--- src/rtl/wbc2axil_pkg.sv ---
// Shared state encoding and AXI constants for the
// Wishbone-classic to AXI4-Lite master bridge.
package wbc2axil_pkg;

    typedef enum logic [2:0] {
        IDLE,
        WR,
        WRESP,
        RD_A,
        RD_R,
        ACK,
        DRAIN
    } state_t;

    localparam logic [1:0] RESP_OKAY   = 2'b00;
    localparam logic [1:0] RESP_EXOKAY = 2'b01;
    localparam logic [1:0] RESP_SLVERR = 2'b10;
    localparam logic [1:0] RESP_DECERR = 2'b11;

    localparam logic [2:0] PROT_DEFAULT = 3'b000;

    function automatic logic resp_is_err(input logic [1:0] resp);
        logic e;
        e = 1'b0;
        unique case (resp)
            RESP_OKAY, RESP_EXOKAY:   e = 1'b0;
            RESP_SLVERR, RESP_DECERR: e = 1'b1;
            default:                  e = 1'b0;
        endcase
        return e;
    endfunction

endpackage

--- src/rtl/wbc2axil_master.sv ---
// Wishbone classic slave to AXI4-Lite master, one transaction at a time.
// Define WBC2AXIL_ERR_EN to map SLVERR/DECERR responses onto o_wb_err.
module wbc2axil_master
    import wbc2axil_pkg::*;
#(
    parameter int AW = 30,
    parameter int DW = 32
) (
    input  logic            i_clk,
    input  logic            i_reset,
    input  logic            i_wb_cyc,
    input  logic            i_wb_stb,
    input  logic            i_wb_we,
    input  logic [AW-1:0]   i_wb_addr,
    input  logic [DW-1:0]   i_wb_data,
    input  logic [DW/8-1:0] i_wb_sel,
    output logic            o_wb_ack,
    output logic            o_wb_err,
    output logic [DW-1:0]   o_wb_data,
    output logic            o_axi_awvalid,
    input  logic            i_axi_awready,
    output logic [AW+1:0]   o_axi_awaddr,
    output logic [2:0]      o_axi_awprot,
    output logic            o_axi_wvalid,
    input  logic            i_axi_wready,
    output logic [DW-1:0]   o_axi_wdata,
    output logic [DW/8-1:0] o_axi_wstrb,
    input  logic            i_axi_bvalid,
    output logic            o_axi_bready,
    input  logic [1:0]      i_axi_bresp,
    output logic            o_axi_arvalid,
    input  logic            i_axi_arready,
    output logic [AW+1:0]   o_axi_araddr,
    output logic [2:0]      o_axi_arprot,
    input  logic            i_axi_rvalid,
    output logic            o_axi_rready,
    input  logic [DW-1:0]   i_axi_rdata,
    input  logic [1:0]      i_axi_rresp
);

`ifdef WBC2AXIL_ERR_EN
    localparam bit ERR_EN = 1'b1;
`else
    localparam bit ERR_EN = 1'b0;
`endif

    generate
        if (DW != 32) begin : g_dw_check
            $error("wbc2axil_master: only DW=32 is supported");
        end
    endgenerate

    state_t          state;
    logic            we;
    logic [AW+1:0]   addr;
    logic [DW-1:0]   wdata;
    logic [DW/8-1:0] wstrb;
    logic            awvalid;
    logic            wvalid;
    logic            bready;
    logic            arvalid;
    logic            rready;
    logic            ack;
    logic            err;

    logic aw_done;
    logic w_done;
    logic ar_done;
    logic b_fire;
    logic r_fire;
    logic b_fail;
    logic r_fail;

    // Channel completion and response classification for this cycle
    always_comb begin
        aw_done = !awvalid || i_axi_awready;
        w_done  = !wvalid || i_axi_wready;
        ar_done = !arvalid || i_axi_arready;
        b_fire  = bready && i_axi_bvalid;
        r_fire  = rready && i_axi_rvalid;
        b_fail  = ERR_EN && resp_is_err(i_axi_bresp);
        r_fail  = ERR_EN && resp_is_err(i_axi_rresp);
    end

    // Transaction FSM with registered AXI valids/readies and Wishbone reply
    always_ff @(posedge i_clk) begin
        if (i_reset) begin
            state     <= IDLE;
            we        <= 1'b0;
            addr      <= '0;
            wdata     <= '0;
            wstrb     <= '0;
            awvalid   <= 1'b0;
            wvalid    <= 1'b0;
            bready    <= 1'b0;
            arvalid   <= 1'b0;
            rready    <= 1'b0;
            ack       <= 1'b0;
            err       <= 1'b0;
            o_wb_data <= '0;
        end else begin
            ack <= 1'b0;
            err <= 1'b0;
            if (awvalid && i_axi_awready) awvalid <= 1'b0;
            if (wvalid && i_axi_wready)   wvalid  <= 1'b0;
            if (arvalid && i_axi_arready) arvalid <= 1'b0;
            if (r_fire)                   o_wb_data <= i_axi_rdata;
            unique case (state)
                IDLE: begin
                    if (i_wb_cyc && i_wb_stb) begin
                        we    <= i_wb_we;
                        addr  <= {i_wb_addr, 2'b00};
                        wdata <= i_wb_data;
                        wstrb <= i_wb_sel;
                        if (i_wb_we) begin
                            awvalid <= 1'b1;
                            wvalid  <= 1'b1;
                            state   <= WR;
                        end else begin
                            arvalid <= 1'b1;
                            state   <= RD_A;
                        end
                    end
                end
                WR: begin
                    if (aw_done && w_done) begin
                        bready <= 1'b1;
                        state  <= i_wb_cyc ? WRESP : DRAIN;
                    end else if (!i_wb_cyc) begin
                        state <= DRAIN;
                    end
                end
                WRESP: begin
                    if (b_fire) begin
                        bready <= 1'b0;
                        ack    <= i_wb_cyc && !b_fail;
                        err    <= i_wb_cyc && b_fail;
                        state  <= i_wb_cyc ? ACK : IDLE;
                    end else if (!i_wb_cyc) begin
                        state <= DRAIN;
                    end
                end
                RD_A: begin
                    if (i_axi_arready) begin
                        rready <= 1'b1;
                        state  <= i_wb_cyc ? RD_R : DRAIN;
                    end else if (!i_wb_cyc) begin
                        state <= DRAIN;
                    end
                end
                RD_R: begin
                    if (r_fire) begin
                        rready <= 1'b0;
                        ack    <= i_wb_cyc && !r_fail;
                        err    <= i_wb_cyc && r_fail;
                        state  <= i_wb_cyc ? ACK : IDLE;
                    end else if (!i_wb_cyc) begin
                        state <= DRAIN;
                    end
                end
                ACK: begin
                    state <= IDLE;
                end
                DRAIN: begin
                    // Abandoned by the master: finish the AXI side silently
                    if (we) begin
                        if (b_fire) begin
                            bready <= 1'b0;
                            state  <= IDLE;
                        end else if (!bready && aw_done && w_done) begin
                            bready <= 1'b1;
                        end
                    end else begin
                        if (r_fire) begin
                            rready <= 1'b0;
                            state  <= IDLE;
                        end else if (!rready && ar_done) begin
                            rready <= 1'b1;
                        end
                    end
                end
                default: state <= IDLE;
            endcase
        end
    end

    assign o_wb_ack      = ack;
    assign o_wb_err      = err;
    assign o_axi_awvalid = awvalid;
    assign o_axi_awaddr  = addr;
    assign o_axi_awprot  = PROT_DEFAULT;
    assign o_axi_wvalid  = wvalid;
    assign o_axi_wdata   = wdata;
    assign o_axi_wstrb   = wstrb;
    assign o_axi_bready  = bready;
    assign o_axi_arvalid = arvalid;
    assign o_axi_araddr  = addr;
    assign o_axi_arprot  = PROT_DEFAULT;
    assign o_axi_rready  = rready;

endmodule

--- config.mk ---
export PLATFORM = ihp-sg13g2
export DESIGN_NAME = wbc2axil_master
export DESIGN_NICKNAME = d
export VERILOG_FILES = /design/src/rtl/wbc2axil_pkg.sv /design/src/rtl/wbc2axil_master.sv
export SDC_FILE = /design/constraint.sdc
export NUM_CORES = 1
export LEC_CHECK = 0
export ABC_AREA = 1
export BUFFER_PORTS_ARGS = -buffer_cell sg13g2_buf_1
export CAP_MARGIN = 20
export CORE_ASPECT_RATIO = 0.75
export CORE_UTILIZATION = 49
export CTS_BUF_LIST = sg13g2_buf_8
export DETAILED_ROUTE_END_ITERATION = 7
export GPL_ROUTABILITY_DRIVEN = 1
export PLACE_DENSITY_LB_ADDON = 0.12
export SYNTH_ARGS = -nofsm -noshare
export SYNTH_HDL_FRONTEND = slang
export SYNTH_SLANG_ARGS = --single-unit
--- constraint.sdc ---
create_clock -name i_clk -period 1.1 [get_ports i_clk]
set_input_delay 0.22 -clock i_clk [delete_from_list [all_inputs] [get_ports i_clk]]
set_output_delay 0.22 -clock i_clk [all_outputs]
set_load 0.01 [all_outputs]
--- ihp-sg13g2_excerpts/config.mk ---
# Excerpt of ihp-sg13g2/config.mk
# The design's config.mk overrides what is set with ?=.
export DONT_USE_CELLS += \
sg13g2_lgcp_1 \
sg13g2_sighold \
sg13g2_slgcp_1 \
sg13g2_dfrbp_2
export MIN_ROUTING_LAYER    ?= Metal2
export MAX_ROUTING_LAYER    ?= Metal5
--- ihp-sg13g2_excerpts/tech.lef ---
# Excerpt of ihp-sg13g2/lef/sg13g2_tech.lef
LAYER Metal2
  TYPE ROUTING ;
  DIRECTION VERTICAL ;
  PITCH 0.48 ;
  WIDTH 0.20 ;
END Metal2
LAYER Metal3
  TYPE ROUTING ;
  DIRECTION HORIZONTAL ;
  PITCH 0.42 ;
  WIDTH 0.20 ;
END Metal3
LAYER Metal4
  TYPE ROUTING ;
  DIRECTION VERTICAL ;
  PITCH 0.48 ;
  WIDTH 0.20 ;
END Metal4
LAYER Metal5
  TYPE ROUTING ;
  DIRECTION HORIZONTAL ;
  PITCH 0.42 ;
  WIDTH 0.20 ;
END Metal5
# Excerpt of ihp-sg13g2/lef/sg13g2_stdcell.lef
SITE CoreSite
  CLASS CORE ;
  SIZE 0.48 BY 3.78 ;
END CoreSite
--- ihp-sg13g2_excerpts/setRC.tcl ---
# Excerpt of ihp-sg13g2/setRC.tcl
# kohm/um and pF/um, for estimates until the routed wires are extracted.
set_layer_rc -layer Metal2 -resistance 2.53519E-03 -capacitance 1.69121E-04
set_layer_rc -layer Metal3 -resistance 1.54329E-03 -capacitance 1.82832E-04
set_layer_rc -layer Metal4 -resistance 6.31424E-04 -capacitance 1.66454E-04
set_layer_rc -layer Metal5 -resistance 6.84051E-04 -capacitance 8.57431E-05
set_wire_rc -signal -resistance 2.07259E-03 -capacitance 1.73072E-04
set_wire_rc -clock -resistance 2.48603E-03 -capacitance 1.44812E-04
--- ihp-sg13g2_excerpts/cells.lib ---
/* An excerpt, not the whole library; the values are those that the flow read. Cells: for some kinds
   of gate, the type with the most instances after synthesis. Some cells of the worst setup path
   after synthesis are included. Some of that path's arcs have their delay table, in full. Other
   cells, attributes and tables are omitted. */
/* ihp-sg13g2/lib/sg13g2_stdcell_typ_1p20V_25C.lib */
library (sg13g2_stdcell_typ_1p20V_25C) {
  delay_model : table_lookup;
  capacitive_load_unit (1,pf);
  leakage_power_unit : "1pW";
  time_unit : "1ns";
  voltage_unit : "1V";
  nom_temperature : 25;
  nom_voltage : 1.2;
  operating_conditions (sg13g2_stdcell_typ_1p20V_25C) {
    process : 1;
    temperature : 25;
    voltage : 1.2;
  }
  lu_table_template (TIMING_DELAY_7x7ds1) {
    variable_1 : input_net_transition;
    variable_2 : total_output_net_capacitance;
  }
  cell (sg13g2_a21oi_1) {
    area : 9.072;
    cell_leakage_power : 114.477;
    pin (Y) {
      direction : "output";
      function : "!((A1*A2)+B1)";
    }
    pin (A1) {
      direction : "input";
      capacitance : 0.00301392;
    }
    pin (A2) {
      direction : "input";
      capacitance : 0.00304949;
    }
    pin (B1) {
      direction : "input";
      capacitance : 0.00287829;
    }
  }
  cell (sg13g2_buf_8) {
    area : 23.5872;
    pin (X) {
      direction : "output";
      function : "A";
      timing () {
        related_pin : "A";
        timing_sense : positive_unate;
        timing_type : combinational;
        cell_fall (TIMING_DELAY_7x7ds1) {
          index_1 ("0.0186, 0.0966, 0.174, 0.3294, 0.6408, 1.263, 2.5074");
          index_2 ("0.001, 0.1872, 0.312, 0.5184, 0.864, 1.44, 2.4");
          values ( \
            "0.0630408, 0.128584, 0.164302, 0.222447, 0.319423, 0.480942, 0.749679", \
            "0.100198, 0.166951, 0.202729, 0.260967, 0.357986, 0.519298, 0.787991", \
            "0.124937, 0.193854, 0.229647, 0.287936, 0.384826, 0.546217, 0.814808", \
            "0.160674, 0.234479, 0.270332, 0.328381, 0.425315, 0.58644, 0.855168", \
            "0.209615, 0.292884, 0.329405, 0.386781, 0.483137, 0.643491, 0.912004", \
            "0.270826, 0.368124, 0.405768, 0.465241, 0.5607, 0.720198, 0.98756", \
            "0.347584, 0.465706, 0.509064, 0.569767, 0.666411, 0.82741, 1.09411" \
          );
        }
      }
    }
    pin (A) {
      direction : "input";
      capacitance : 0.00856578;
    }
  }
  cell (sg13g2_dfrbpq_1) {
    area : 48.9888;
    cell_leakage_power : 510.516;
    pin (Q) {
      direction : "output";
      function : "IQ";
    }
    pin (CLK) {
      direction : "input";
      capacitance : 0.00276968;
    }
    pin (D) {
      direction : "input";
      capacitance : 0.00141962;
    }
    pin (RESET_B) {
      direction : "input";
      capacitance : 0.00508666;
    }
    ff (IQ,IQN) {
      clear : "RESET_B'";
      clocked_on : "CLK";
      next_state : "D";
    }
  }
  cell (sg13g2_inv_1) {
    area : 5.4432;
    cell_leakage_power : 63.0032;
    pin (Y) {
      direction : "output";
      function : "!(A)";
    }
    pin (A) {
      direction : "input";
      capacitance : 0.00286745;
    }
  }
  cell (sg13g2_inv_2) {
    area : 7.2576;
    pin (Y) {
      direction : "output";
      function : "!(A)";
      timing () {
        related_pin : "A";
        timing_sense : negative_unate;
        timing_type : combinational;
        cell_rise (TIMING_DELAY_7x7ds1) {
          index_1 ("0.0186, 0.0966, 0.174, 0.3294, 0.6408, 1.263, 2.5074");
          index_2 ("0.001, 0.0468, 0.078, 0.1296, 0.216, 0.36, 0.6");
          values ( \
            "0.0178818, 0.0843021, 0.127549, 0.198992, 0.318416, 0.517816, 0.849262", \
            "0.0336635, 0.126716, 0.171697, 0.243441, 0.362913, 0.562381, 0.893961", \
            "0.0413265, 0.160105, 0.210484, 0.285225, 0.40538, 0.604393, 0.936297", \
            "0.0504743, 0.212087, 0.275556, 0.362528, 0.490817, 0.692684, 1.02415", \
            "0.0607632, 0.287058, 0.372857, 0.486796, 0.641531, 0.862875, 1.20346", \
            "0.0707555, 0.383972, 0.507, 0.661913, 0.86813, 1.14253, 1.5285", \
            "0.0768273, 0.504002, 0.678295, 0.903117, 1.18919, 1.56176, 2.05379" \
          );
        }
      }
    }
    pin (A) {
      direction : "input";
      capacitance : 0.00567488;
    }
  }
  cell (sg13g2_nor2_2) {
    area : 10.8864;
    pin (Y) {
      direction : "output";
      function : "!(A+B)";
      timing () {
        related_pin : "B";
        timing_sense : negative_unate;
        timing_type : combinational;
        cell_rise (TIMING_DELAY_7x7ds1) {
          index_1 ("0.0186, 0.0966, 0.174, 0.3294, 0.6408, 1.263, 2.5074");
          index_2 ("0.001, 0.0234, 0.039, 0.0648, 0.108, 0.18, 0.3");
          values ( \
            "0.0310609, 0.0993172, 0.144975, 0.219761, 0.344584, 0.552478, 0.899323", \
            "0.0515849, 0.133242, 0.179925, 0.255235, 0.380412, 0.588677, 0.935714", \
            "0.062146, 0.161613, 0.212425, 0.289809, 0.415365, 0.623506, 0.970105", \
            "0.0767924, 0.204997, 0.266687, 0.354271, 0.486423, 0.696637, 1.04305", \
            "0.0960221, 0.26652, 0.346924, 0.456857, 0.612191, 0.839146, 1.19266", \
            "0.121341, 0.34647, 0.454533, 0.599503, 0.797765, 1.07213, 1.46405", \
            "0.153764, 0.45101, 0.594452, 0.790402, 1.05603, 1.41106, 1.90204" \
          );
        }
      }
    }
    pin (A) {
      direction : "input";
      capacitance : 0.00580332;
    }
    pin (B) {
      direction : "input";
      capacitance : 0.00560432;
    }
  }
}
Word-level counts from Yosys, hierarchy flattened. Index checks and enable logic that the tools add are counted.

Register bits after elaboration: 108. Input port bits: 112. Logic and storage cells: 94.

Equal/unequal tests: 16. Muxes and demuxes: 41. Reductions and logical operators: 25.

Operators with widths (count): $mux W3 (11); $mux W1 (24); $pmux W3 S6 (1); $ne A2 B2 Y1 const B (7); $ne A3 B3 Y1 const B (4); $logic_and A1 B1 Y1 (10); $reduce_and A5 Y1 (2); $eq A3 B2 Y1 const B (2); $eq A3 B3 Y1 const B (2); $pmux W1 S3 (2); $reduce_bool A3 Y1 (2); $logic_not A1 Y1 (5); $mux W2 (2); $eq A3 B1 Y1 const B (1); $logic_not A3 Y1 (1); $logic_or A1 B1 Y1 (3); $reduce_and A3 Y1 (1); $pmux W1 S2 (1); $reduce_and A2 Y1 (1).

Depth between registers and ports, before layout.
Depth after elaboration: 8. Mapped depth: 9. Mapped depth without buffers: 8.

Worst setup path before layout. No wires, ideal clock.

Path kind: register to register. From: reg state[1]. To: reg we. Library setup time: 0.138 ns. Arrival: 0.797 ns. Required time: 0.962 ns. Setup slack: 0.165 ns. Cell stages (with the launch flop): 9. Period minus slack after synthesis: 0.935 ns. Cell sequence: dfrbpq_1 -> nor2_2 -> nand2_2 -> inv_2 -> nand2_2 -> buf_4 -> buf_8 -> buf_8 -> a221oi_1.

Word-level cells in the longest chain between the ends: 2.

Ends and longest elaborated chain: start: declaration (RTL line wbc2axil_master.sv:53) `state_t state;`; start signal: assignment (RTL line wbc2axil_master.sv:128) `state <= i_wb_cyc ? WRESP : DRAIN;`; start signal: assignment (RTL line wbc2axil_master.sv:138) `state <= i_wb_cyc ? ACK : IDLE;`; start signal: assignment (RTL line wbc2axil_master.sv:146) `state <= i_wb_cyc ? RD_R : DRAIN;`; $logic_not A3 Y1 (RTL line wbc2axil_master.sv:108) `unique case (state)`; $reduce_and A2 Y1 (no source line); end signal: assignment (RTL line wbc2axil_master.sv:111) `we <= i_wb_we;`; end: declaration (RTL line wbc2axil_master.sv:54) `logic we;`.

No other way between the ends. A chain may end at the register's enable or synchronous reset.

Worst setup path in the final report.
From: reg state[1]. To: reg wdata[9] (netlist: o_axi_wdata[9]).

Word-level cells in the longest chain between the ends: 2.

Ends and longest elaborated chain: $logic_not A3 Y1 (RTL line wbc2axil_master.sv:108); $reduce_and A2 Y1 (no source line); end signal: assignment (RTL line wbc2axil_master.sv:113) `wdata <= i_wb_data;`; end: declaration (RTL line wbc2axil_master.sv:56) `logic [DW-1:0] wdata;`.

No other way between the ends.

Cells and area after synthesis, for the excerpt's cell types.
Instances and area: inv_1 (count 112, area of all instances 609.6 um2); dfrbpq_1 (count 108, area of all instances 5290.8 um2); a21oi_1 (count 107, area of all instances 970.7 um2); buf_8 (count 2, area of all instances 47.2 um2); nor2_2 (count 1, area of all instances 10.9 um2); inv_2 (count 1, area of all instances 7.3 um2); other types (16) (count 243, area of all instances 2073.8 um2); all cells (count 574, area of all instances 9010.3 um2).

Slew, load and delay along the worst setup path after synthesis. No wires, ideal clock.

Path kind: register to register. Clock arrival at the launching flip-flop: 0.0000 ns.

Arcs: dfrbpq_1 (timing arc CLK->Q, transitions rise->fall, slew at the input 0.0000 ns, fanout 6, load capacitance 0.0198 pF, cell delay 0.1912 ns); nor2_2 (timing arc B->Y, transitions fall->rise, slew at the input 0.0682 ns, fanout 4, load capacitance 0.0146 pF, cell delay 0.0909 ns); nand2_2 (timing arc A->Y, transitions rise->fall, slew at the input 0.0843 ns, fanout 4, load capacitance 0.0144 pF, cell delay 0.0799 ns); inv_2 (timing arc A->Y, transitions fall->rise, slew at the input 0.0647 ns, fanout 3, load capacitance 0.0116 pF, cell delay 0.0462 ns); nand2_2 (timing arc A->Y, transitions rise->fall, slew at the input 0.0390 ns, fanout 1, load capacitance 0.0036 pF, cell delay 0.0391 ns); buf_4 (timing arc A->X, transitions fall->fall, slew at the input 0.0316 ns, fanout 7, load capacitance 0.0239 pF, cell delay 0.0846 ns); buf_8 (timing arc A->X, transitions fall->fall, slew at the input 0.0334 ns, fanout 10, load capacitance 0.0392 pF, cell delay 0.0836 ns); buf_8 (timing arc A->X, transitions fall->fall, slew at the input 0.0306 ns, fanout 10, load capacitance 0.0304 pF, cell delay 0.0791 ns); a221oi_1 (timing arc B1->Y, transitions fall->rise, slew at the input 0.0273 ns, fanout 1, load capacitance 0.0014 pF, cell delay 0.1021 ns).

Arrival: 0.7968 ns. Required time: 0.9619 ns. Setup slack: 0.1652 ns.

==> out/metrics.yaml <==
yosys:
  ys_seq_area_frac: 0.587
  synth.area.top_cells: "dfrbpq_1 (59%), a21oi_1 (11%), o21ai_1 (10%)"
  ys_ff_latch: 108
  netlist_top_cells_count: "inv_1 (112), dfrbpq_1 (108), a21oi_1 (107)"
  syn-instance-count: 574
  syn_area_mm2: 0.00901
  synthFlopType: "dfrbpq_1"
  syn_avg_cell_area_um2: 15.7
  synth_top_area_frac: 0.587
  synth.yosys.warnings: 1
  post-synth-top-count-cell: "inv_1"
  synth_top_area_cell: "dfrbpq_1"
  yosysUniqueCellTypes: 22
pwr:
  leakage_nw: 402
  total_power_mw: 11.2
  pwr-share-clk: 0.184
  irDropWorstVdd_mv: 8.51
  p_int_mw: 8.53
  swShare: 0.240
  seqPwrFrac: 0.593
  netSwitchingPower_mw: 2.70
  p_per_area_mw_per_mm2: 914
  comb_power_share: 0.223
sta:
  max_freq_ghz: 0.969
  finalCritPeriodShare: 0.938
  drv_fanout: 1
  hold-worst-slack_ns: 0.183
  final.setup.tns_ns: 0
  slew_violations: 0
  fin_crit_ns: 1.03
  hold_violations: 0
  clock_skew_ns: 0.00387
  worst_slew_margin_rel: 0.934
  worstMarginPinSlew_ns: 0.166
  setup_violations: 0
cells_and_area:
  ff_latch_area_mm2: 0.00530
  multi_input_area_mm2: 0.00248
  antenna_cells: 0
  final_layout_size_suffix_gt1_frac: 0.0634
  nets: 1072
  area_delta_synth_final_pct: 36.4
  fill_cells: 873
clock_network:
  cts_buffers: 17
  cts.clk_slew.worst_paths_ns: 0.03
  root_buffer: "buf_8"
  clock_sinks: 108
  cts.path.max_buffers: 2
  cts_tree: "done"
  clock_latency_ns: 0.23
  htreeDepth: 4
  cts_hold_buf: 0
routing:
  wl_metal3_um: 9450
  vias_per_cell: 4.84
  drt-wirelength-per-cell_um: 22.2
  drt_iter0_drc: 278
  route.metal4.wl_um: 699
  wl_metal2_um: 11200
  routed_wl_um: 21400
  ant_nets: 0
  highest_layer: "Metal4"
  vias: 4659
  drc_errors: 0
  drtPass1Iterations: 5
setup_path:
  arrival_ns: 1.13
  worstPathRequired_ns: 1.20
  end_kind: "register"
  r2r_setup_slack_ns: 0.07
  critical_path_class: "reg2reg"
  cp_max_fo: 8
  startpoint_type: "register"
floorplan:
  start_util: 0.509
  io_pins: 257
  core_area_mm2: 0.0177
  num_rows: 30
  die_width_um: 192
  die_area_mm2: 0.0292
  die_h_um: 152
  tap_cells: 0
global_route:
  grt_max_degree: 17
  overflow: 0
  antenna_found_initial: 0
  grt_pass1_vias: 4746
  grt_pass1_wl_um: 32600
  track_usage: 0.0976
run:
  max_cap_viol_count: 0
placed_design:
  dp_hpwl_um: 18000
  globalplace.congestion: 0.592
  port-buffer-count: 241
outcome:
  status: "finished, violations left"
  violations: "max-fanout violations"
min_path:
  hold_class: "in2reg"
==> through the flow <==
step	utilization	area (um^2)	setup WS (ns)	cells
after floorplan	-	9860	0.165	691
after global placement	0.659	11700	0.0318	928
after detailed placement	0.661	11700	-0.0993	931
after CTS	0.687	12200	0.000363	955
after global routing	0.695	12300	-0.0347	962
final	0.695	12300	0.0681	962
==> cells by family (layout without fill, tap and decap cells) <==
| family | count (synthesis) | in the layout | synth area share |
|---|---|---|---|
| DFF | 108 | 108 | 0.587 |
| other | 2 | 119 | 0.00161 |
| and+or+nand+nor | 64 | 64 | 0.0566 |
| buffers and inverters | 187 | 458 | 0.139 |
| AOI/OAI and AO/OA | 213 | 213 | 0.216 |
==> critical path, cell delays in order (launching register included) <==
cell and delay (ns):
dfrbpq_2 0.20, nor2_2 0.07, nand2_2 0.08, inv_4 0.04, nand2_2 0.09, buf_4 0.12
buf_1 0.14, o21ai_1 0.11, a21oi_1 0.06
==> state kept, by name, summed over array words and instances, names as in the netlist <==
name           count
o_axi_araddr      30
o_axi_arvalid      1
o_axi_awvalid      1
o_axi_bready       1
o_axi_rready       1
o_axi_wdata       32
o_axi_wstrb        4
o_axi_wvalid       1
o_wb_ack           1
o_wb_data         32
state              3
we                 1
==> final cells by class <==
cell class	instances	area share
sequential	108	0.431
timing repair buffer	324	0.212
multi-input combinational	277	0.202
tie	119	0.0703
inverter	113	0.0506
clock buffer	17	0.0326
clock inverter	4	0.00177
==> per-layer routing <==
| metal | vias up | GRT usage |
|---|---|---|
| Metal1 | 2539 | - |
| Metal2 | 2013 | 0.244 |
| Metal3 | 107 | 0.154 |
| Metal4 | 0 | 0.000905 |
| Metal5 | - | 0 |
==> power by group through the flow <==
stage,Clock (mW),Sequential (mW),Combinational [mW]
after floorplan,0,6.83,1.24
after global placement,0,6.68,2.26
after detailed placement,0,6.71,2.33
after CTS,2.12,6.66,2.39
after global routing,2.27,6.73,2.80
final,2.06,6.66,2.50
==> final timing paths <==
kind | to | depth (start not counted) | from
worst max-delay path | o_axi_wdata[9] | 8 | state[1]
worst min-delay path | o_axi_araddr[11] | 3 | i_wb_addr[9]
worst max register to register | o_axi_wdata[9] | 8 | state[1]
worst min register to register | o_wb_data[11] | 2 | o_wb_data[11]
==> cell usage in the layout, fill, tap and decap left out, types with 2 or more instances in the layout <==
cell type	count
buf_1	294
inv_1	115
tiehi	108
a21oi_1	105
dfrbpq_1	105
o21ai_1	102
buf_8	26
nand2_1	20
nor2_1	20
nand3_1	12
buf_4	12
tielo	11
buf_2	9
nand2_2	4
nor2_2	3
nand2b_1	3
dfrbpq_2	3
a21o_1	2
a21oi_2	2
==> what timing repair did <==
| action | 4_1_cts | 5_1_grt |
|---|---|---|
| endpoints found under the setup margin | 38 | 61 |
| setup buffers | 4 | 7 |
| pin swaps | 1 | 5 |
| gates resized for setup | 4 | 22 |
No activity file was read; power rests on OpenSTA's default activity.
